Note: the PDK is modified. The flow below ran on IHP SG13G2 with a modified .lib file, in which the cells' delays, pin capacitances and power were randomly rescaled. The results are therefore not those of the original IHP SG13G2. The other PDK files (.lef, .gds, wire RC) are unchanged.

File: src/rtl/idli_cmp_m.sv
// Nibble-serial compare unit feeding the predicate register file Q write port.
// Optional TST/NTST support (nz accumulator) is enabled by defining IDLI_CMP_TST_EN.
module idli_cmp_m #(
    parameter int unsigned DATA_W = 16
) (
    input  logic       i_cmp_gck,
    input  logic       i_cmp_rst_n,
    input  logic       i_cmp_start,
    input  logic [2:0] i_cmp_op,
    input  logic [1:0] i_cmp_dst,
    input  logic       i_cmp_pred,
    input  logic [3:0] i_cmp_a,
    input  logic [3:0] i_cmp_b,
    output logic       o_cmp_busy,
    output logic       o_cmp_wr_en,
    output logic [1:0] o_cmp_wr_preg,
    output logic       o_cmp_wr_data
);

    localparam int unsigned NIB = DATA_W / 4;
    localparam int unsigned CW  = (NIB > 2) ? $clog2(NIB) : 1;

    typedef enum logic {
        S_IDLE,
        S_RUN
    } state_t;

    state_t        state, state_nx;
    logic [CW-1:0] cnt;
    logic [2:0]    op_q;
    logic [1:0]    dst_q;
    logic          pred_q;
    logic          eq_q, brw_q;

    logic          accept, consume, last;
    logic          eq_in, brw_in;
    logic          eq_nx, brw_nx;
    logic [4:0]    nib_diff;
    logic          lt, result;

    assign accept  = (state == S_IDLE) && i_cmp_start;
    assign consume = accept || (state == S_RUN);
    assign last    = (state == S_RUN) && (cnt == CW'(NIB - 1));

    // Nibble 0 starts from fresh accumulator values instead of the stored ones.
    assign eq_in    = (state == S_IDLE) ? 1'b1 : eq_q;
    assign brw_in   = (state == S_IDLE) ? 1'b0 : brw_q;
    assign nib_diff = {1'b0, i_cmp_a} - {1'b0, i_cmp_b} - {4'b0000, brw_in};
    assign eq_nx    = eq_in && (i_cmp_a == i_cmp_b);
    assign brw_nx   = nib_diff[4];
    assign lt       = (i_cmp_a[3] ^ i_cmp_b[3]) ? i_cmp_a[3] : brw_nx;

`ifdef IDLI_CMP_TST_EN
    logic nz_q, nz_in, nz_nx;
    assign nz_in = (state == S_IDLE) ? 1'b0 : nz_q;
    assign nz_nx = nz_in || (|(i_cmp_a & i_cmp_b));

    always_ff @(posedge i_cmp_gck or negedge i_cmp_rst_n) begin
        if (!i_cmp_rst_n) begin
            nz_q <= 1'b0;
        end else if (consume) begin
            nz_q <= nz_nx;
        end
    end
`endif

    always_comb begin
        result = 1'b0;
        case (op_q)
            3'd0: result = eq_nx;
            3'd1: result = !eq_nx;
            3'd2: result = lt;
            3'd3: result = !lt;
            3'd4: result = brw_nx;
            3'd5: result = !brw_nx;
`ifdef IDLI_CMP_TST_EN
            3'd6: result = nz_nx;
            3'd7: result = !nz_nx;
`else
            3'd6: result = 1'b0;
            3'd7: result = 1'b0;
`endif
            default: result = 1'b0;
        endcase
    end

    // State register
    always_ff @(posedge i_cmp_gck or negedge i_cmp_rst_n) begin
        if (!i_cmp_rst_n) begin
            state <= S_IDLE;
        end else begin
            state <= state_nx;
        end
    end

    // Next-state logic
    always_comb begin
        state_nx = state;
        case (state)
            S_IDLE:  if (i_cmp_start) state_nx = S_RUN;
            S_RUN:   if (last) state_nx = S_IDLE;
            default: state_nx = S_IDLE;
        endcase
    end

    // Output logic
    always_comb begin
        o_cmp_busy = (state == S_RUN);
    end

    always_ff @(posedge i_cmp_gck or negedge i_cmp_rst_n) begin
        if (!i_cmp_rst_n) begin
            cnt    <= '0;
            op_q   <= '0;
            dst_q  <= '0;
            pred_q <= 1'b0;
            eq_q   <= 1'b0;
            brw_q  <= 1'b0;
        end else begin
            if (accept) begin
                cnt    <= CW'(1);
                op_q   <= i_cmp_op;
                dst_q  <= i_cmp_dst;
                pred_q <= i_cmp_pred;
            end else if (state == S_RUN) begin
                cnt <= last ? '0 : cnt + CW'(1);
            end
            if (consume) begin
                eq_q  <= eq_nx;
                brw_q <= brw_nx;
            end
        end
    end

    // P3 is hardwired one, so writes to it are dropped along with predicated-off ones.
    always_ff @(posedge i_cmp_gck or negedge i_cmp_rst_n) begin
        if (!i_cmp_rst_n) begin
            o_cmp_wr_en   <= 1'b0;
            o_cmp_wr_preg <= '0;
            o_cmp_wr_data <= 1'b0;
        end else begin
            o_cmp_wr_en <= last && pred_q && (dst_q != 2'd3);
            if (last) begin
                o_cmp_wr_preg <= dst_q;
                o_cmp_wr_data <= result;
            end
        end
    end

endmodule
File: config.mk
export PLATFORM = ihp-sg13g2
export DESIGN_NAME = idli_cmp_m
export DESIGN_NICKNAME = d
export VERILOG_FILES = /design/src/rtl/idli_cmp_m.sv
export SDC_FILE = /design/constraint.sdc
export NUM_CORES = 1
export LEC_CHECK = 0
export BUFFER_PORTS_ARGS = -buffer_cell sg13g2_buf_2
export CAP_MARGIN = 20
export CORE_AREA = 20 20 83 86
export CTS_CLUSTER_DIAMETER = 120
export DETAILED_ROUTE_END_ITERATION = 7
export DIE_AREA = 0 0 103 106
export GPL_TIMING_DRIVEN = 0
export LIB_FILES = /design/modified/sg13g2_stdcell_typ_1p20V_25C.lib
export PLACE_DENSITY = 0.61
export SYNTH_ARGS = -nofsm -noshare
export SYNTH_HDL_FRONTEND = slang
export SYNTH_SLANG_ARGS = --single-unit
File: constraint.sdc
create_clock -name i_cmp_gck -period 1.2 [get_ports i_cmp_gck]
set_input_delay 0.3 -clock i_cmp_gck [delete_from_list [all_inputs] [get_ports i_cmp_gck]]
set_output_delay 0.3 -clock i_cmp_gck [all_outputs]
set_load 0.05 [all_outputs]
File: ihp-sg13g2_excerpts/config.mk
# Some lines of ihp-sg13g2/config.mk
# The design's config.mk overrides what is set with ?=.
export DONT_USE_CELLS += \
sg13g2_lgcp_1 \
sg13g2_sighold \
sg13g2_slgcp_1 \
sg13g2_dfrbp_2
export IO_PLACER_V ?= Metal2
export IO_PLACER_H ?= Metal3
export CORE_MARGIN ?= 17.5
export PLACE_DENSITY ?= 0.65
export MIN_ROUTING_LAYER    ?= Metal2
export MAX_ROUTING_LAYER    ?= Metal5
File: ihp-sg13g2_excerpts/tech.lef
# Some lines of ihp-sg13g2/lef/sg13g2_tech.lef
LAYER Metal1
  TYPE ROUTING ;
  DIRECTION HORIZONTAL ;
  PITCH 0.42 ;
  WIDTH 0.16 ;
END Metal1
LAYER Metal2
  TYPE ROUTING ;
  DIRECTION VERTICAL ;
  PITCH 0.48 ;
  WIDTH 0.20 ;
END Metal2
LAYER Metal3
  TYPE ROUTING ;
  DIRECTION HORIZONTAL ;
  PITCH 0.42 ;
  WIDTH 0.20 ;
END Metal3
LAYER Metal4
  TYPE ROUTING ;
  DIRECTION VERTICAL ;
  PITCH 0.48 ;
  WIDTH 0.20 ;
END Metal4
LAYER Metal5
  TYPE ROUTING ;
  DIRECTION HORIZONTAL ;
  PITCH 0.42 ;
  WIDTH 0.20 ;
END Metal5
# Some lines of ihp-sg13g2/lef/sg13g2_stdcell.lef
SITE CoreSite
  CLASS CORE ;
  SIZE 0.48 BY 3.78 ;
END CoreSite
File: ihp-sg13g2_excerpts/setRC.tcl
# Some lines of ihp-sg13g2/setRC.tcl
# Resistance in kohm and capacitance in pF, per um of wire. Final timing uses extracted values instead.
set_layer_rc -layer Metal2 -resistance 2.53519E-03 -capacitance 1.69121E-04
set_layer_rc -layer Metal3 -resistance 1.54329E-03 -capacitance 1.82832E-04
set_layer_rc -layer Metal4 -resistance 6.31424E-04 -capacitance 1.66454E-04
set_layer_rc -layer Metal5 -resistance 6.84051E-04 -capacitance 8.57431E-05
set_wire_rc -signal -resistance 2.07259E-03 -capacitance 1.73072E-04
set_wire_rc -clock -resistance 2.48603E-03 -capacitance 1.44812E-04
File: ihp-sg13g2_excerpts/modified/cells.lib
/* modified .lib (not the original values) */
/* An excerpt, not the whole library; the values are the modified ones that the flow read. Cells:
   for some kinds of gate, the type with the most instances after synthesis of run 1. Some cells of
   the worst setup path after layout of run 1 are included. Some of that path's arcs have their
   delay table, with only the index points near the path's slews and loads. Where several tables fit
   an arc's edges, the slowest sets its delay; tables that set no delay on this path are left out.
   Further tables are examples, with their first few index points only. Other cells, attributes and
   tables are omitted. */
/* /design/modified/sg13g2_stdcell_typ_1p20V_25C.lib (modified) */
library (sg13g2_stdcell_typ_1p20V_25C) {
  delay_model : table_lookup;
  capacitive_load_unit (1,pf);
  leakage_power_unit : "1pW";
  time_unit : "1ns";
  voltage_unit : "1V";
  nom_voltage : 1.2;
  power_lut_template (POWER_7x7ds1) {
    variable_1 : input_transition_time;
    variable_2 : total_output_net_capacitance;
  }
  lu_table_template (TIMING_DELAY_7x7ds1) {
    variable_1 : input_net_transition;
    variable_2 : total_output_net_capacitance;
  }
  power_lut_template (passive_POWER_7x1ds1) {
    variable_1 : input_transition_time;
  }
  cell (sg13g2_a21oi_1) {
    area : 9.072;
    cell_leakage_power : 145.386;
    pin (Y) {
      direction : "output";
      function : "!((A1*A2)+B1)";
      max_capacitance : 0.3;
      timing () {
        related_pin : "B1";
        timing_sense : negative_unate;
        timing_type : combinational;
        when : "(A1 * !A2)";
        cell_fall (TIMING_DELAY_7x7ds1) {
          index_1 ("0.0186, 0.0966");
          index_2 ("0.001, 0.0234");
          values ( \
            "0.017141, 0.0572519", \
            "0.0339173, 0.0928027" \
          );
        }
      }
      internal_power () {
        related_pin : "B1";
        rise_power (POWER_7x7ds1) {
          index_1 ("0.0186, 0.0966, 0.174");
          index_2 ("0.001, 0.0234, 0.039");
          values ( \
            "0.0035056, 0.00420504, 0.00414052", \
            "0.00341268, 0.00381602, 0.0038911", \
            "0.00365341, 0.00369635, 0.00378937" \
          );
        }
      }
    }
    pin (A1) {
      direction : "input";
      capacitance : 0.00382768;
    }
    pin (A2) {
      direction : "input";
      capacitance : 0.00387285;
    }
    pin (B1) {
      direction : "input";
      capacitance : 0.00365543;
    }
  }
  cell (sg13g2_and4_1) {
    area : 14.5152;
    cell_leakage_power : 344.833;
    pin (X) {
      direction : "output";
      function : "(A*B*C*D)";
      max_capacitance : 0.3;
      timing () {
        related_pin : "A";
        timing_sense : positive_unate;
        timing_type : combinational;
        cell_rise (TIMING_DELAY_7x7ds1) {
          index_1 ("0.0186, 0.0966, 0.174");
          index_2 ("0.001, 0.0234, 0.039");
          values ( \
            "0.12061, 0.208449, 0.256751", \
            "0.152492, 0.241058, 0.289274", \
            "0.178531, 0.268069, 0.316606" \
          );
        }
      }
    }
    pin (A) {
      direction : "input";
      capacitance : 0.00360205;
    }
    pin (B) {
      direction : "input";
      capacitance : 0.0037936;
    }
    pin (C) {
      direction : "input";
      capacitance : 0.00378661;
    }
    pin (D) {
      direction : "input";
      capacitance : 0.00379871;
    }
  }
  cell (sg13g2_buf_4) {
    area : 14.5152;
    cell_leakage_power : 516.152;
    pin (X) {
      direction : "output";
      function : "A";
      max_capacitance : 1.2;
      timing () {
        related_pin : "A";
        timing_sense : positive_unate;
        timing_type : combinational;
        cell_rise (TIMING_DELAY_7x7ds1) {
          index_1 ("0.0186, 0.0966");
          index_2 ("0.001, 0.0936");
          values ( \
            "0.0623592, 0.128895", \
            "0.0990546, 0.166632" \
          );
        }
      }
    }
    pin (A) {
      direction : "input";
      capacitance : 0.00462769;
    }
  }
  cell (sg13g2_dfrbpq_1) {
    area : 48.9888;
    cell_leakage_power : 530.937;
    pin (Q) {
      direction : "output";
      function : "IQ";
      max_capacitance : 0.3;
      timing () {
        related_pin : "CLK";
        timing_sense : non_unate;
        timing_type : rising_edge;
        cell_rise (TIMING_DELAY_7x7ds1) {
          index_1 ("0.0186, 0.0966");
          index_2 ("0.001, 0.0234");
          values ( \
            "0.178196, 0.252574", \
            "0.221027, 0.29606" \
          );
        }
      }
    }
    pin (CLK) {
      direction : "input";
      capacitance : 0.00301895;
      internal_power () {
        rise_power (passive_POWER_7x1ds1) {
          index_1 ("0.0186, 0.0966, 0.174");
          values ( \
            "0.0124829, 0.0120464, 0.0120762" \
          );
        }
      }
    }
    pin (D) {
      direction : "input";
      capacitance : 0.00154739;
    }
    pin (RESET_B) {
      direction : "input";
      capacitance : 0.00554446;
    }
    ff (IQ,IQN) {
      clear : "RESET_B'";
      clocked_on : "CLK";
      next_state : "D";
    }
  }
  cell (sg13g2_inv_1) {
    area : 5.4432;
    cell_leakage_power : 89.4645;
    pin (Y) {
      direction : "output";
      function : "!(A)";
      max_capacitance : 0.3;
      timing () {
        related_pin : "A";
        timing_sense : negative_unate;
        timing_type : combinational;
        cell_rise (TIMING_DELAY_7x7ds1) {
          index_1 ("0.0186, 0.0966, 0.174");
          index_2 ("0.001, 0.0234");
          values ( \
            "0.0172743, 0.0713134", \
            "0.0334601, 0.106998", \
            "0.0415458, 0.135265" \
          );
        }
      }
    }
    pin (A) {
      direction : "input";
      capacitance : 0.00329757;
    }
  }
  cell (sg13g2_mux2_1) {
    area : 18.144;
    cell_leakage_power : 300.534;
    pin (X) {
      direction : "output";
      function : "(!S*A0)+(S*A1)";
      max_capacitance : 0.3;
      timing () {
        related_pin : "S";
        timing_sense : negative_unate;
        timing_type : combinational;
        when : "(A0 * !A1)";
        cell_fall (TIMING_DELAY_7x7ds1) {
          index_1 ("0.0186, 0.0966, 0.174, 0.3294");
          index_2 ("0.001, 0.0234");
          values ( \
            "0.174645, 0.257902", \
            "0.21671, 0.299876", \
            "0.243515, 0.326533", \
            "0.281965, 0.365101" \
          );
        }
      }
      internal_power () {
        related_pin : "S";
        rise_power (POWER_7x7ds1) {
          index_1 ("0.0186, 0.0966, 0.174");
          index_2 ("0.001, 0.0234, 0.039");
          values ( \
            "0.00780602, 0.00813334, 0.00815699", \
            "0.00772747, 0.00803819, 0.00808841", \
            "0.00770064, 0.00795047, 0.00800344" \
          );
        }
      }
    }
    pin (A0) {
      direction : "input";
      capacitance : 0.00419863;
    }
    pin (A1) {
      direction : "input";
      capacitance : 0.00435576;
    }
    pin (S) {
      direction : "input";
      capacitance : 0.00762597;
    }
  }
  cell (sg13g2_nand2_1) {
    area : 7.2576;
    cell_leakage_power : 118.619;
    pin (Y) {
      direction : "output";
      function : "!(A*B)";
      max_capacitance : 0.3;
    }
    pin (A) {
      direction : "input";
      capacitance : 0.00314566;
    }
    pin (B) {
      direction : "input";
      capacitance : 0.00324615;
    }
  }
  cell (sg13g2_nand3_1) {
    area : 9.072;
    pin (Y) {
      direction : "output";
      function : "!(A*B*C)";
      max_capacitance : 0.3;
      timing () {
        related_pin : "B";
        timing_sense : negative_unate;
        timing_type : combinational;
        cell_fall (TIMING_DELAY_7x7ds1) {
          index_1 ("0.0966, 0.174");
          index_2 ("0.001, 0.0234");
          values ( \
            "0.0594757, 0.167299", \
            "0.0723277, 0.190958" \
          );
        }
      }
    }
    pin (A) {
      direction : "input";
      capacitance : 0.00313895;
    }
    pin (B) {
      direction : "input";
      capacitance : 0.00328034;
    }
    pin (C) {
      direction : "input";
      capacitance : 0.0032473;
    }
  }
  cell (sg13g2_nor2_1) {
    area : 7.2576;
    cell_leakage_power : 159.213;
    pin (Y) {
      direction : "output";
      function : "!(A+B)";
      max_capacitance : 0.3;
      timing () {
        related_pin : "A";
        timing_sense : negative_unate;
        timing_type : combinational;
        cell_rise (TIMING_DELAY_7x7ds1) {
          index_1 ("0.0186, 0.0966, 0.174");
          index_2 ("0.001, 0.0234");
          values ( \
            "0.0381726, 0.157354", \
            "0.0597056, 0.185676", \
            "0.0714059, 0.210388" \
          );
        }
      }
    }
    pin (A) {
      direction : "input";
      capacitance : 0.00459143;
    }
    pin (B) {
      direction : "input";
      capacitance : 0.00440778;
    }
  }
  cell (sg13g2_o21ai_1) {
    area : 9.072;
    cell_leakage_power : 181.095;
    pin (Y) {
      direction : "output";
      function : "!((A1+A2)*B1)";
      max_capacitance : 0.3;
      timing () {
        related_pin : "B1";
        timing_sense : negative_unate;
        timing_type : combinational;
        when : "(!A1 * A2)";
        cell_rise (TIMING_DELAY_7x7ds1) {
          index_1 ("0.0186, 0.0966");
          index_2 ("0.001, 0.0234");
          values ( \
            "0.0304051, 0.120481", \
            "0.0579907, 0.170817" \
          );
        }
      }
    }
    pin (A1) {
      direction : "input";
      capacitance : 0.003911;
    }
    pin (A2) {
      direction : "input";
      capacitance : 0.0038751;
    }
    pin (B1) {
      direction : "input";
      capacitance : 0.00372317;
    }
  }
  cell (sg13g2_xnor2_1) {
    area : 14.5152;
    cell_leakage_power : 276.569;
    pin (Y) {
      direction : "output";
      function : "!(A^B)";
      max_capacitance : 0.3;
      timing () {
        related_pin : "A";
        timing_sense : non_unate;
        timing_type : combinational;
        cell_rise (TIMING_DELAY_7x7ds1) {
          index_1 ("0.0186, 0.0966");
          index_2 ("0.001, 0.0234");
          values ( \
            "0.0505884, 0.173366", \
            "0.0762022, 0.203282" \
          );
        }
      }
    }
    pin (A) {
      direction : "input";
      capacitance : 0.00742076;
    }
    pin (B) {
      direction : "input";
      capacitance : 0.00671657;
    }
  }
}
# results with the modified .lib
== Word level (Yosys, flattened, before mapping) ==
Cells that the tools add are included.

* Reductions and logical operators: 12
* Add/subtract/negate cells: 3
* Muxes and demuxes: 10
* Eq/ne operators: 10
* Bitwise logic cells: 2

{| class="wikitable"
|+ Operators by type and width
! operator !! count
|-
| $eq 3x3->1 const B || 4
|-
| $pmux 1 s7 || 1
|-
| $eq 3x2->1 const B || 2
|-
| $mux 2 || 3
|-
| $logic_and 1x1->1 || 5
|-
| $mux 1 || 5
|-
| $sub 4x4->5 || 1
|-
| $sub 5x1->5 || 1
|-
| $eq 4x4->1 || 1
|-
| $eq 3x1->1 const B || 1
|-
| $logic_not 1->1 || 3
|-
| $logic_not 3->1 || 1
|-
| $add 2x1->2 const B || 1
|-
| $eq 2x2->1 const B || 1
|-
| $ne 2x2->1 const B || 1
|-
| $pmux 1 s2 || 1
|-
| $reduce_bool 2->1 || 1
|-
| $reduce_or 2->1 || 1
|-
| $logic_or 1x1->1 || 1
|-
| $not 1->1 || 1
|-
| $xor 1x1->1 || 1
|}

* Output and inout bits: 5
* Register bits: 15
* Bits of input ports: 17

== Logic depth before layout (Yosys ltp) ==
Gate-level depths: netlist of run 1.

* Depth after elaboration: 5
* Depth in mapped cells: 7

== Worst setup path after synthesis of run 1 ==
No wires, ideal clock.

* Kind: register -> register
* Start point: register state, in the netlist o_cmp_busy
* End point: register brw_q
* Data arrival time: 0.968 ns
* Stages on the path, launching flop included: 6
* Slack: 0.100 ns
* Cells stage by stage: dfrbpq_1 nand2_1 a221oi_1 a22oi_1 o21ai_1 a21o_1

* Longest elaborated chain between the ends: 3
* Elaborated cells between the ends (all ways): 5
* Classes of those cells: add/sub (1); mux (1); bitwise (1); reduce/logical (2)

{| class="wikitable"
|+ Ends and longest elaborated chain
! item !! RTL line !! source
|-
| start, declared || 28 || <nowiki>state_t state, state_nx;</nowiki>
|-
| start signal, assigned || 92 || <nowiki>state <= state_nx;</nowiki>
|-
| branches (longest 3 deep; another with $sub 5x1->5) || - ||
|-
| end signal, assigned || 130 || <nowiki>brw_q <= brw_nx;</nowiki>
|-
| end, declared || 33 || <nowiki>logic eq_q, brw_q;</nowiki>
|}

Parallel ways; which one is timed is not known.
A chain may end at the register's enable or synchronous reset.

== Worst setup path after layout of run 1 ==
* Start point: register op_q[0]
* End point: register o_cmp_wr_data

* Longest elaborated chain between the ends: 3
* Elaborated cells between the ends (all ways): 10
* Classes of those cells: eq/ne (7); mux (1); reduce/logical (2)

{| class="wikitable"
|+ Ends and longest elaborated chain
! item !! RTL line !! source
|-
| start, declared || 30 || <nowiki>logic [2:0] op_q;</nowiki>
|-
| start signal, assigned || 122 || <nowiki>op_q <= i_cmp_op;</nowiki>
|-
| $eq 3x3->1 || 69 || <nowiki>case (op_q)</nowiki>
|-
| $reduce_or 2->1 (no line) || - ||
|-
| $pmux 1 s7 (*) || 69 ||
|-
| end signal, assigned || 145 || <nowiki>o_cmp_wr_data <= result;</nowiki>
|-
| end, declared || 17 || <nowiki>output logic o_cmp_wr_data</nowiki>
|}

Mark *: on every way between the ends. The rest lies on a longest branch, timed or not.

== The excerpt's cells in the synthesized netlist of run 1 ==
{| class="wikitable"
|+ Instances and area
! cell type !! count !! area (µm²)
|-
| dfrbpq_1 || 15 || 734.8
|-
| mux2_1 || 8 || 145.2
|-
| a21oi_1 || 7 || 63.5
|-
| o21ai_1 || 7 || 63.5
|-
| nand2_1 || 7 || 50.8
|-
| nor2_1 || 6 || 43.5
|-
| inv_1 || 6 || 32.7
|-
| nand3_1 || 2 || 18.1
|-
| and4_1 || 1 || 14.5
|-
| buf_4 || 1 || 14.5
|-
| xnor2_1 || 1 || 14.5
|-
| types not in the excerpt (13) || 24 || 263.0
|-
| all cells || 85 || 1,458.7
|}

== Cell delays on the worst setup path of the routed design of run 1 ==
With extracted wires. A load is pins plus wire; the timer also models wire resistance, so a delay can differ from the table's value at that load.

* Kind: register -> register
* Clock arrival at the launching flip-flop: 0.1570 ns

{| class="wikitable"
|+ Arc by arc
! cell type !! timing arc !! edge in and out !! input wire delay (ns) !! input slew (ns) !! fanout !! load capacitance (pF) !! cell delay (ns) !! arrival at the output (ns)
|-
| dfrbpq_1 || CLK -> Q || rise -> rise || 0.0000 || 0.0405 || 1 || 0.0060 || 0.2067 || 0.3637
|-
| buf_4 || A -> X || rise -> rise || 0.0001 || 0.0398 || 2 || 0.0115 || 0.0799 || 0.4436
|-
| buf_1 || A -> X || rise -> rise || 0.0001 || 0.0259 || 8 || 0.0454 || 0.1580 || 0.6018
|-
| mux2_1 || S -> X || rise -> fall || 0.0005 || 0.1669 || 1 || 0.0037 || 0.2510 || 0.8533
|-
| nand4_1 || D -> Y || fall -> rise || 0.0000 || 0.0468 || 1 || 0.0046 || 0.0431 || 0.8964
|-
| a21oi_1 || B1 -> Y || rise -> fall || 0.0000 || 0.0357 || 1 || 0.0046 || 0.0279 || 0.9243
|-
| o21ai_1 || B1 -> Y || fall -> rise || 0.0000 || 0.0539 || 1 || 0.0046 || 0.0589 || 0.9832
|-
| nand3_1 || B -> Y || rise -> fall || 0.0000 || 0.1056 || 1 || 0.0055 || 0.0830 || 1.0663
|}

* Data arrival time: 1.0663 ns
* Data required time: 1.2194 ns
* Slack: 0.1531 ns

# results with the modified .lib
==> metrics.csv, run 1 <==
metric,value,unit
Hold Fails Final Rpt,0,
clk slew on worst S/H paths,0.04,ns
Setup TNS,0,ns
CTS buffer count,5,
total clock sinks,15,
Avg Vias per Cell,5.730,
Tot Pwr,2.167,mW
synth top area cells,"dfrbpq_1 50%, mux2_1 10%, a21oi_1 4.4%, o21ai_1 4.4%, nand2b_1 3.7%",
"area leader, netlist",dfrbpq_1,
type of the worst setup path,flop to flop,
1st-pass router iterations,3,
clock share of power,11.1,%
"Warnings, synthesis",1,
drc violations,0,
Routed Antenna Nets,0,
die area,10920,sq um
CTS tree,built,
Post-Synthesis Cells,85,
status,"finished, final reports clean",
Leakage,174.7,nW
peak supply drop,9997,uV
"Max FO, Critical Path",8,
max-slew violations,0,
Power Dens Cells,1256,nW/um^2
RSZ-0062 raised after global routing,no,
I/O pins,22,
period utilization,87.24,%
share of cells above drive strength 1,26.96,%
Reg power frac,56.4,%
Layout Nets,133,
Via Count,659,
Initial Utilization,38.65,%
latest clock arrival within the worst-skew pair,0.16,ns
Antenna Cells,0,
mapped cell area,1459,sq um
RePlAce Congestion,0.4773,
Metal3 Wirelength,1101,microns
Sw Share,28.61,%
Logic pwr share,32.4,%
Power Internal,1.547,mW
maximum number of pins on one net before global-route repair,9,
Worst slew margin,89.41,%
vias in the first global route,701,
Layout fillers,246,
WL/cell,22.50,microns
FF+latch area,734.8,sq um
Max Cap Viol,0,
DRC violation total after the first TritonRoute iteration,23,
Synth top area share,50.38,%
first-pass GRT wire length,4190,microns
Die X,103,microns
HPWL reported at the end of detailed placement,2135,microns
P_sw,0.6202,mW
register area share after synthesis,50.38,%
IO buf count,21,
Metal2 wire length,1480,microns
worst slew pin tran,0.2656,ns
Critical Path AT,1.07,ns
post_cts resized,0,
"FF+latch count, synth",15,
H-tree levels,2,
Root Buffer,buf_2,
GR Util All Layers,3.689,%
Post-Syn Nets,102,
critical path required time,1.22,ns
"Distinct cells, synth",24,
Area growth syn-to-layout,18.28,%
row count,16,
Die Span Y,106,microns
"Design Area, Final",1725,sq um
DRT Wirelength,2587,microns
Util after Layout,45.72,%
Worst Hold Class,input pin to flop,
setup bufs post-CTS,0,
total core area,3774,sq um
maximum buffer depth of the clock tree,2,
mean post-synth cell area,17.16,sq um
Metal4 wire len,6,microns
grt total ovfl,0,
final worst path period need,1.047,ns
hold slack final,0.2976,ns
initial antenna violation count,0,
final number of setup-violating endpoints,0,
max-fanout violation count,0,
crit start category,flop,
tap cells,0,
max frequency,955.2,MHz
hold buffer count at CTS,0,
Multi-input gate area,669.5,sq um
Clock Skew,0.004277,ns
Placed Instance Area,1671,sq um
Setup crit end kind,flop,
==> power by group through the flow <==
| stage | sequential [mW] | combinational (mW) | clock, mW |
|---|---|---|---|
| final | 1.22 | 0.703 | 0.242 |
| after global routing | 1.24 | 0.765 | 0.271 |
| after CTS | 1.23 | 0.710 | 0.254 |
| after detailed placement | 1.24 | 0.709 | 0 |
| after global placement | 1.23 | 0.687 | 0 |
| after floorplan | 1.33 | 0.412 | 0 |
==> worst paths after layout <==
| kind | end | from | cells after the start | slack (ns) |
|---|---|---|---|---|
| worst min register to register | o_cmp_wr_en | pred_q | 1 | 0.35 |
| worst min-delay path | op_q[1] | i_cmp_op[1] | 3 | 0.30 |
| min in group asynchronous | pred_q | i_cmp_rst_n | 2 | 0.55 |
| max in group asynchronous | op_q[0] | i_cmp_rst_n | 3 | 0.40 |
| worst max register to register | o_cmp_wr_data | op_q[0] | 7 | 0.15 |
| worst max-delay path | o_cmp_wr_data | op_q[0] | 7 | 0.15 |
==> area by class of cell <==
cell class              instances  area share, %
multi-input cells              62          38.80
clock buffers                   6          3.155
flip-flops and latches         15          42.59
plain buffers                   2          1.262
repair buffers                 24          12.30
inverters                       6          1.893
==> metal layers <==
| layer | part of all wire [%] | GRT usage, % | vias up |
|---|---|---|---|
| Metal4 | 0.23 | 0 | 0 |
| Metal5 | 0 | 0 | - |
| Metal3 | 43 | 5.991 | 4 |
| Metal1 | - | - | 366 |
| Metal2 | 57 | 9.241 | 289 |
==> layout by cell type (no fill, tap or decap) <==
cell type	count
a21o_1	1
inv_1	6
xnor2_1	1
a21oi_1	7
buf_2	27
nand2_1	7
a22oi_1	3
nor4_2	1
xor2_1	1
buf_1	4
nand2b_2	1
nand2b_1	6
buf_4	1
nor2b_1	3
dfrbpq_1	15
and4_1	1
mux2_1	8
nor3_1	1
nand4_1	3
nor2_1	6
nor2b_2	1
nand3_1	2
o21ai_1	7
and2_1	1
a221oi_1	1
==> state kept, by name (all words and copies together) (netlist names) <==
| register | cells |
|---|---|
| cnt | 2 |
| dst_q | 2 |
| o_cmp_wr_preg | 2 |
| o_cmp_wr_en | 1 |
| o_cmp_wr_data | 1 |
| pred_q | 1 |
| o_cmp_busy | 1 |
| brw_q | 1 |
| op_q | 3 |
| eq_q | 1 |
==> per-stage QoR <==
| stage | worst slack [ns] | std cells |
|---|---|---|
| 6_report | 0.1531 | 115 |
| 3_3_place_gp | 0.1145 | 106 |
| 5_1_grt | 0.04969 | 115 |
| 2_1_floorplan | 0.1004 | 85 |
| 3_5_place_dp | 0.07010 | 109 |
| 4_1_cts | 0.1388 | 115 |
==> worst max-delay path, cell delays in order, from the launching register on <==
cell      delay (ns)
dfrbpq_1        0.21
buf_4           0.08
buf_1           0.16
mux2_1          0.25
nand4_1         0.04
a21oi_1         0.03
o21ai_1         0.06
nand3_1         0.08
==> cell usage after synthesis <==
library cell and count:
nor2b_2 1, xnor2_1 1, xor2_1 1, nor2b_1 3, buf_1 1, nand3_1 2
a221oi_1 1, nand2b_2 1, dfrbpq_1 15, nor2_1 6, o21ai_1 7, a21o_1 1
mux2_1 8, nor3_1 1, nand4_1 3, nand2_1 7, a22oi_1 3, and2_1 1
buf_4 1, a21oi_1 7, nand2b_1 6, and4_1 1, nor4_2 1, inv_1 6
==> cells by family after synthesis <==
| family | after synthesis | share of synthesized area [%] |
|---|---|---|
| buffers and inverters | 8 | 3.732 |
| flip-flops | 15 | 50.38 |
| AO/OA/AOI/OAI | 19 | 12.80 |
| multiplexers | 8 | 9.951 |
| AND/OR/NAND/NOR | 33 | 21.15 |
| XOR/XNOR | 2 | 1.990 |
No activity file was read; power rests on OpenSTA's default activity.
==> run 2: changes to the inputs <==
Settings changed: ABC_AREA set to 1, PLACE_DENSITY 0.61 to 0.59.
# results with the modified .lib
==> run 2 against run 1 <==
  * Cell area is 4.6% lower
  * Die area stayed put
  * Hold slack better by 0.0021 ns
  * Register-to-register slack better by 0.17 ns
  * Via count is 14% lower
  * Sequential share of layout area is 2.1 points higher
  * Synthesized cell count is 4.7% higher
  * Core utilization is 2.1 points lower
  * Synthesized area is 5.0% lower
  * Fmax is 17% higher
  * Sequential power hardly changed
  * Largest power group unchanged
==> metrics.csv, run 2 <==
metric,value,unit,change
mapped cell area,1386,sq um,-5.0%
H-tree levels,2,,unchanged
CTS tree,built,,
register area share after synthesis,53.01,%,+2.6 points
share of cells above drive strength 1,25.42,%,-1.5 points
peak supply drop,10610,uV,+6.2%
Die X,103,microns,unchanged
top sig layer,Metal3,,
Post-Synthesis Cells,89,,+4.7%
period utilization,74.27,%,-13 points
main combinational cell family by area after synthesis,simple AND/OR/NAND/NOR gates,,
max-slew violations,0,,unchanged
Hold Fails Final Rpt,0,,unchanged
maximum buffer depth of the clock tree,2,,unchanged
status,"finished, final reports clean",,
critical path required time,0.90,ns,-0.32 ns
max-fanout violation count,0,,unchanged
"Design Area, Final",1646,sq um,-4.6%
Antenna Cells,0,,unchanged
max frequency,1122,MHz,+17%
Die Span Y,106,microns,unchanged
Leakage,183.1,nW,+4.8%
Power Dens Cells,1237,nW/um^2,-1.5%
total clock sinks,15,,unchanged
Worst Hold Class,flop to flop,,
hold endpoint,o_cmp_wr_en,,
tap cells,0,,unchanged
GR Util All Layers,3.092,%,-0.60 points
RSZ-0062 raised after global routing,no,,
commonest cells in the netlist,"23 x nand2_1, 17 x inv_1, 15 x dfrbpq_1, 9 x mux2_1",,
DRT Wirelength,2138,microns,-17%
Hold Startpoint,pred_q,,
vias in the first global route,612,,-13%
1st-pass router iterations,2,,-1
ys flop type,dfrbpq_1,,
Setup TNS,0,ns,unchanged
Placed Instance Area,1591,sq um,-4.8%
maximum number of pins on one net before global-route repair,9,,unchanged
Post-Syn Nets,106,,+3.9%
Largest register FFs,3,,unchanged
post_cts resized,0,,unchanged
WL/cell,18.12,microns,-19%
reg2reg path depth,2,,-5
setup bufs post-CTS,0,,unchanged
hold depth,2,,-1
post-synthesis compound-gate area fraction,3.272,%,-9.5 points
initial antenna violation count,0,,unchanged
grt total ovfl,0,,unchanged
hold buffer count at CTS,0,,unchanged
final number of setup-violating endpoints,0,,unchanged
I/O pins,22,,unchanged
worst slew pin tran,0.2371,ns,-0.02855 ns
first-pass GRT wire length,3657,microns,-13%
Routed Antenna Nets,0,,unchanged
die area,10920,sq um,unchanged
synth top area cells,"dfrbpq_1 53%, nand2_1 12%, mux2_1 12%, inv_1 6.7%, nand2b_1 4.6%",,
Metal4 wire len,0,microns,-100%
drc violations,0,,unchanged
crit start category,flop,,
post-synthesis mux area share,11.78,%,+1.8 points
Metal2 wire length,1363,microns,-7.9%
final worst path period need,0.8912,ns,-0.1557 ns
Layout Nets,136,,+2.3%
Avg Vias per Cell,4.788,,-16%
"area leader, netlist",dfrbpq_1,,
RR Startpoint,o_cmp_busy,,
simple-gate share of the synthesized area,24.61,%,+3.5 points
"Max FO, Critical Path",6,,-2
mean post-synth cell area,15.58,sq um,-9.2%
"FF+latch count, synth",15,,unchanged
"commonest non-fill, non-tap cells in the layout","28 x buf_2, 23 x nand2_1, 17 x inv_1",,
Setup crit end kind,primary output,,
crit-path cells,buf_2,,
Worst slew margin,90.55,%,+1.1 points
Clock Skew,0.001251,ns,-0.003026 ns
type of the worst setup path,flop to primary output,,
CTS buffer count,5,,unchanged
Crit path buffers/inverters,1,,-1
"Slowest-stage cell, CP",dfrbpq_1,,
Tot Pwr,2.035,mW,-6.1%
Initial Utilization,36.73,%,-1.9 points
Metal3 Wirelength,774,microns,-30%
Via Count,565,,-14%
Reg2Reg Capture Point,brw_q,,
max incr delay on CP,0.28,ns,+0.03 ns
row count,16,,unchanged
Root Buffer,buf_2,,
"Warnings, synthesis",1,,unchanged
Max Cap Viol,0,,unchanged
post-route setup slack,0.3088,ns,+0.1557 ns
CP top delay family,flip-flops,,
Synth top area share,53.01,%,+2.6 points
DRC violation total after the first TritonRoute iteration,22,,-4.3%
Biggest register,op_q,,
HPWL reported at the end of detailed placement,1761,microns,-18%
latest clock arrival within the worst-skew pair,0.15,ns,about the same
Critical Path AT,0.59,ns,-0.48 ns
FF-to-FF setup slack,0.32,ns,+0.17 ns
clk slew on worst S/H paths,0.04,ns,about the same
XOR/XNOR Fraction of Synth Area,0,%,-2.0 points
"Distinct cells, synth",12,,-50%
RePlAce Congestion,0.4886,,+2.4%
"count leader, synth",nand2_1,,
Util after Layout,43.61,%,-2.1 points
Area growth syn-to-layout,18.72,%,
setup slack at placement,0.2243,ns,+0.1542 ns
total core area,3774,sq um,unchanged
IO buf count,21,,unchanged
"commonest non-fill, non-tap cell in the layout",buf_2,,
-- run 2: logic make-up (layout without fill, tap and decap cells) --
kind of cell	count (synthesis)	count (layout)
and+or+nand+nor	42	42
AOI/OAI and AO/OA	5	5
DFF	15	15
muxes	9	9
buffers and inverters	18	47
-- run 2: where the power goes --
part	switching [mW]	total [mW]	internal (mW)
Combinational	0.336	0.595	0.259
Sequential	0.0973	1.20	1.11
Clock	0.111	0.236	0.126
-- run 2: metrics by stage --
| stage | instances | hold slack (ns) |
|---|---|---|
| 5_1_grt | 118 | 0.3144 |
| 2_1_floorplan | 89 | 0.2733 |
| 3_3_place_gp | 110 | 0.2908 |
| 4_1_cts | 118 | 0.3055 |
| 6_report | 118 | 0.2997 |
| 3_5_place_dp | 112 | 0.2905 |
-- run 2: area by class of cell --
class	instances	area (sq um)
inverter	17	92.53
multi-input combinational	56	549.8
clock buffer	6	54.43
timing repair buffer	23	205.0
buffer	1	9.072
fill	242	2128
sequential	15	734.8
-- run 2: worst max-delay path by stage --
stage | start | end | cells after the start
after floorplan | o_cmp_busy | op_q[0] | 3
after global placement | i_cmp_a[3] | o_cmp_wr_data | 10
after detailed placement | i_cmp_a[3] | o_cmp_wr_data | 10
after CTS | o_cmp_busy | o_cmp_busy | 1
after global routing | o_cmp_busy | o_cmp_wr_data | 9
final | o_cmp_busy | o_cmp_busy | 1
-- run 2: metal layers --
metal | GRT usage, % | vias up
Metal4 | 0 | 0
Metal2 | 9.011 | 219
Metal3 | 4.115 | 0
Metal1 | - | 346
Metal5 | 0 | -
==> run 3: changes to the inputs <==
Settings changed: ABC_AREA 1 to 0, PLACE_DENSITY 0.59 to 0.63.
Clock period 1.2 ns to 0.8 ns, I/O delays scaled along.
# results with the modified .lib
==> run 3 against run 2 <==
  * The flow now finishes with violations (negative setup slack)
  * Critical endpoint is now brw_q
  * Sequential power up 53%
  * Die area unchanged
  * Cell area increased by 14%
  * Sequential cell count unchanged
  * Combinational power up 120%
  * Sequential share of layout area is 5.3 points lower
==> metrics.csv, run 3 (same netlist as run 1, synthesis figures left out) <==
metric,value,unit,change
Avg Vias per Cell,5.492,,+15%
max-fanout violation count,0,,unchanged
tap cells,0,,unchanged
Clock Skew,0.009519,ns,+0.008268 ns
Sw Share,27.85,%,+1.1 points
Biggest register,op_q,,
"Max FO, Critical Path",6,,unchanged
final number of setup-violating endpoints,11,,+11
worst slew pin tran,0.2872,ns,+0.05013 ns
crit start category,flop,,
Setup TNS,-0.7725,ns,-0.7725 ns
GR Util All Layers,3.458,%,+0.37 points
grt total ovfl,0,,unchanged
WL/cell,20.35,microns,+12%
clock share of power,11.3,%,-0.3 points
"commonest non-fill, non-tap cells in the layout","30 x buf_2, 13 x dfrbpq_1, 9 x buf_1",,
Root Buffer,buf_2,,
total clock sinks,15,,unchanged
RSZ-0062 raised after global routing,yes,,
Setup crit end kind,flop,,
post-route setup slack,-0.1535,ns,-0.4623 ns
Critical Path AT,0.99,ns,+0.40 ns
Area growth syn-to-layout,28.61,%,
DRC violation total after the first TritonRoute iteration,25,,+14%
share of cells above drive strength 1,33.33,%,+7.9 points
Antenna Cells,0,,unchanged
drc violations,0,,unchanged
initial antenna violation count,0,,unchanged
CTS tree,built,,
Worst Hold Class,input pin to flop,,
row count,16,,unchanged
Die X,103,microns,unchanged
RePlAce Congestion,0.4693,,-4.0%
max-slew violations,0,,unchanged
Worst slew margin,88.55,%,-2.0 points
clk slew on worst S/H paths,0.05,ns,about the same
latest clock arrival within the worst-skew pair,0.16,ns,about the same
Reg2Reg Capture Point,brw_q,,
type of the worst setup path,flop to flop,,
Metal4 Usage GRT,0,%,unchanged
Reg power frac,51.9,%,-7.2 points
Hold Fails Final Rpt,0,,unchanged
HPWL reported at the end of detailed placement,2081,microns,+18%
Routed Antenna Nets,0,,unchanged
GR Util Metal3,4.806,%,+0.69 points
vias in the first global route,711,,+16%
CTS buffer count,5,,unchanged
maximum number of pins on one net before global-route repair,9,,unchanged
hold buffer count at CTS,0,,unchanged
Initial Utilization,38.65,%,+1.9 points
H-tree levels,2,,unchanged
I/O pins,22,,unchanged
FF-to-FF setup slack,-0.15,ns,-0.47 ns
RR Startpoint,o_cmp_busy,,
critical path required time,0.83,ns,-0.07 ns
Logic pwr share,36.8,%,+7.6 points
"commonest non-fill, non-tap cell in the layout",buf_2,,
max frequency,1049,MHz,
P_sw,0.9846,mW,+81%
Die Span Y,106,microns,unchanged
final worst path period need,0.9535,ns,
Layout Nets,142,,+4.4%
setup slack at placement,-0.2542,ns,-0.4785 ns
Max Cap Viol,0,,unchanged
Leakage,169.4,nW,-7.5%
critical path endpoint,brw_q,,
GR Util Metal2,9.793,%,+0.78 points
Crit. Startpoint,o_cmp_busy,,
failing checks,negative setup slack,,
die area,10920,sq um,unchanged
IO buf count,21,,unchanged
Util after Layout,49.71,%,+6.1 points
maximum buffer depth of the clock tree,2,,unchanged
"Design Area, Final",1876,sq um,+14%
status,finished with violations,,
Power Internal,2.551,mW,+71%
Placed Instance Area,1678,sq um,+5.5%
Via Count,692,,+22%
DRT Wirelength,2564,microns,+20%
peak supply drop,10890,uV,+2.6%
reg2reg path depth,5,,+3
period utilization,119.2,%,
first-pass GRT wire length,4032,microns,+10%
1st-pass router iterations,4,,+2
Power Dens Cells,1885,nW/um^2,+52%
gr busiest metal,Metal2,,
Largest register FFs,3,,unchanged
total core area,3774,sq um,unchanged
-- run 3: cell types whose count changed in the layout (fill, tap and decap cells not counted), sizes merged, moves of 3 or more --
cell	previous run	this run
nand2	24	7
buf	30	43
inv	17	6
o21ai	1	7
nand3	7	2
nor2b	0	4
a21oi	4	7
a22oi	0	3
nand4	0	3
nor2	3	6
-- run 3: worst min-delay path by stage --
stage                     start           to  slack, ns  depth (start not counted)
finish              i_cmp_op[1]      op_q[1]       0.20                          3
global route        i_cmp_op[2]      op_q[2]       0.19                          3
CTS                 i_cmp_op[1]      op_q[1]       0.19                          3
detailed placement       pred_q  o_cmp_wr_en       0.32                          1
global placement         pred_q  o_cmp_wr_en       0.32                          1
floorplan           i_cmp_op[1]      op_q[1]       0.30                          2
-- run 3: what timing repair did --
item / 4_1_cts / 5_1_grt
hold endpoints to repair: 0 / 0
setup buffers: 5 / 4
resized for setup: 5 / 4
endpoints found under the setup margin: 7 / 12
pin swaps: 2 / 4
-- run 3: through the flow --
step	power, mW	hold slack, ns	instances
CTS	3.469	0.1887	122
global route	3.688	0.1867	126
detailed placement	2.936	0.3250	109
global placement	2.899	0.3224	106
floorplan	2.635	0.3023	85
finish	3.536	0.1966	126
-- run 3: power groups by stage --
stage | Sequential (mW) | Combinational (mW) | Clock (mW)
after floorplan | 2.00 | 0.635 | 0
after global placement | 1.85 | 1.05 | 0
after detailed placement | 1.86 | 1.08 | 0
after CTS | 1.84 | 1.22 | 0.411
after global routing | 1.86 | 1.39 | 0.440
final | 1.84 | 1.30 | 0.400
-- run 3: per-layer routing --
layer | vias to the layer above | routed length (microns)
Metal1 | 390 | -
Metal2 | 298 | 1589
Metal3 | 4 | 965
Metal4 | 0 | 9
Metal5 | - | 0
-- run 3: area by class of cell --
type                            count  area (sq um)
Multi-Input combinational cell     62         682.2
Inverter                            6         32.66
Timing Repair Buffer               33         330.2
Sequential cell                    15         738.5
Fill cell                         229          1898
Clock buffer                        8         68.95
Buffer                              2         23.59
-- run 3: critical path, stage by stage (launching register included) --
cell and delay (ns):
dfrbpq_2 0.25, nand2_2 0.04, a221oi_1 0.13, a22oi_1 0.16, o21ai_1 0.16, a21o_1 0.10
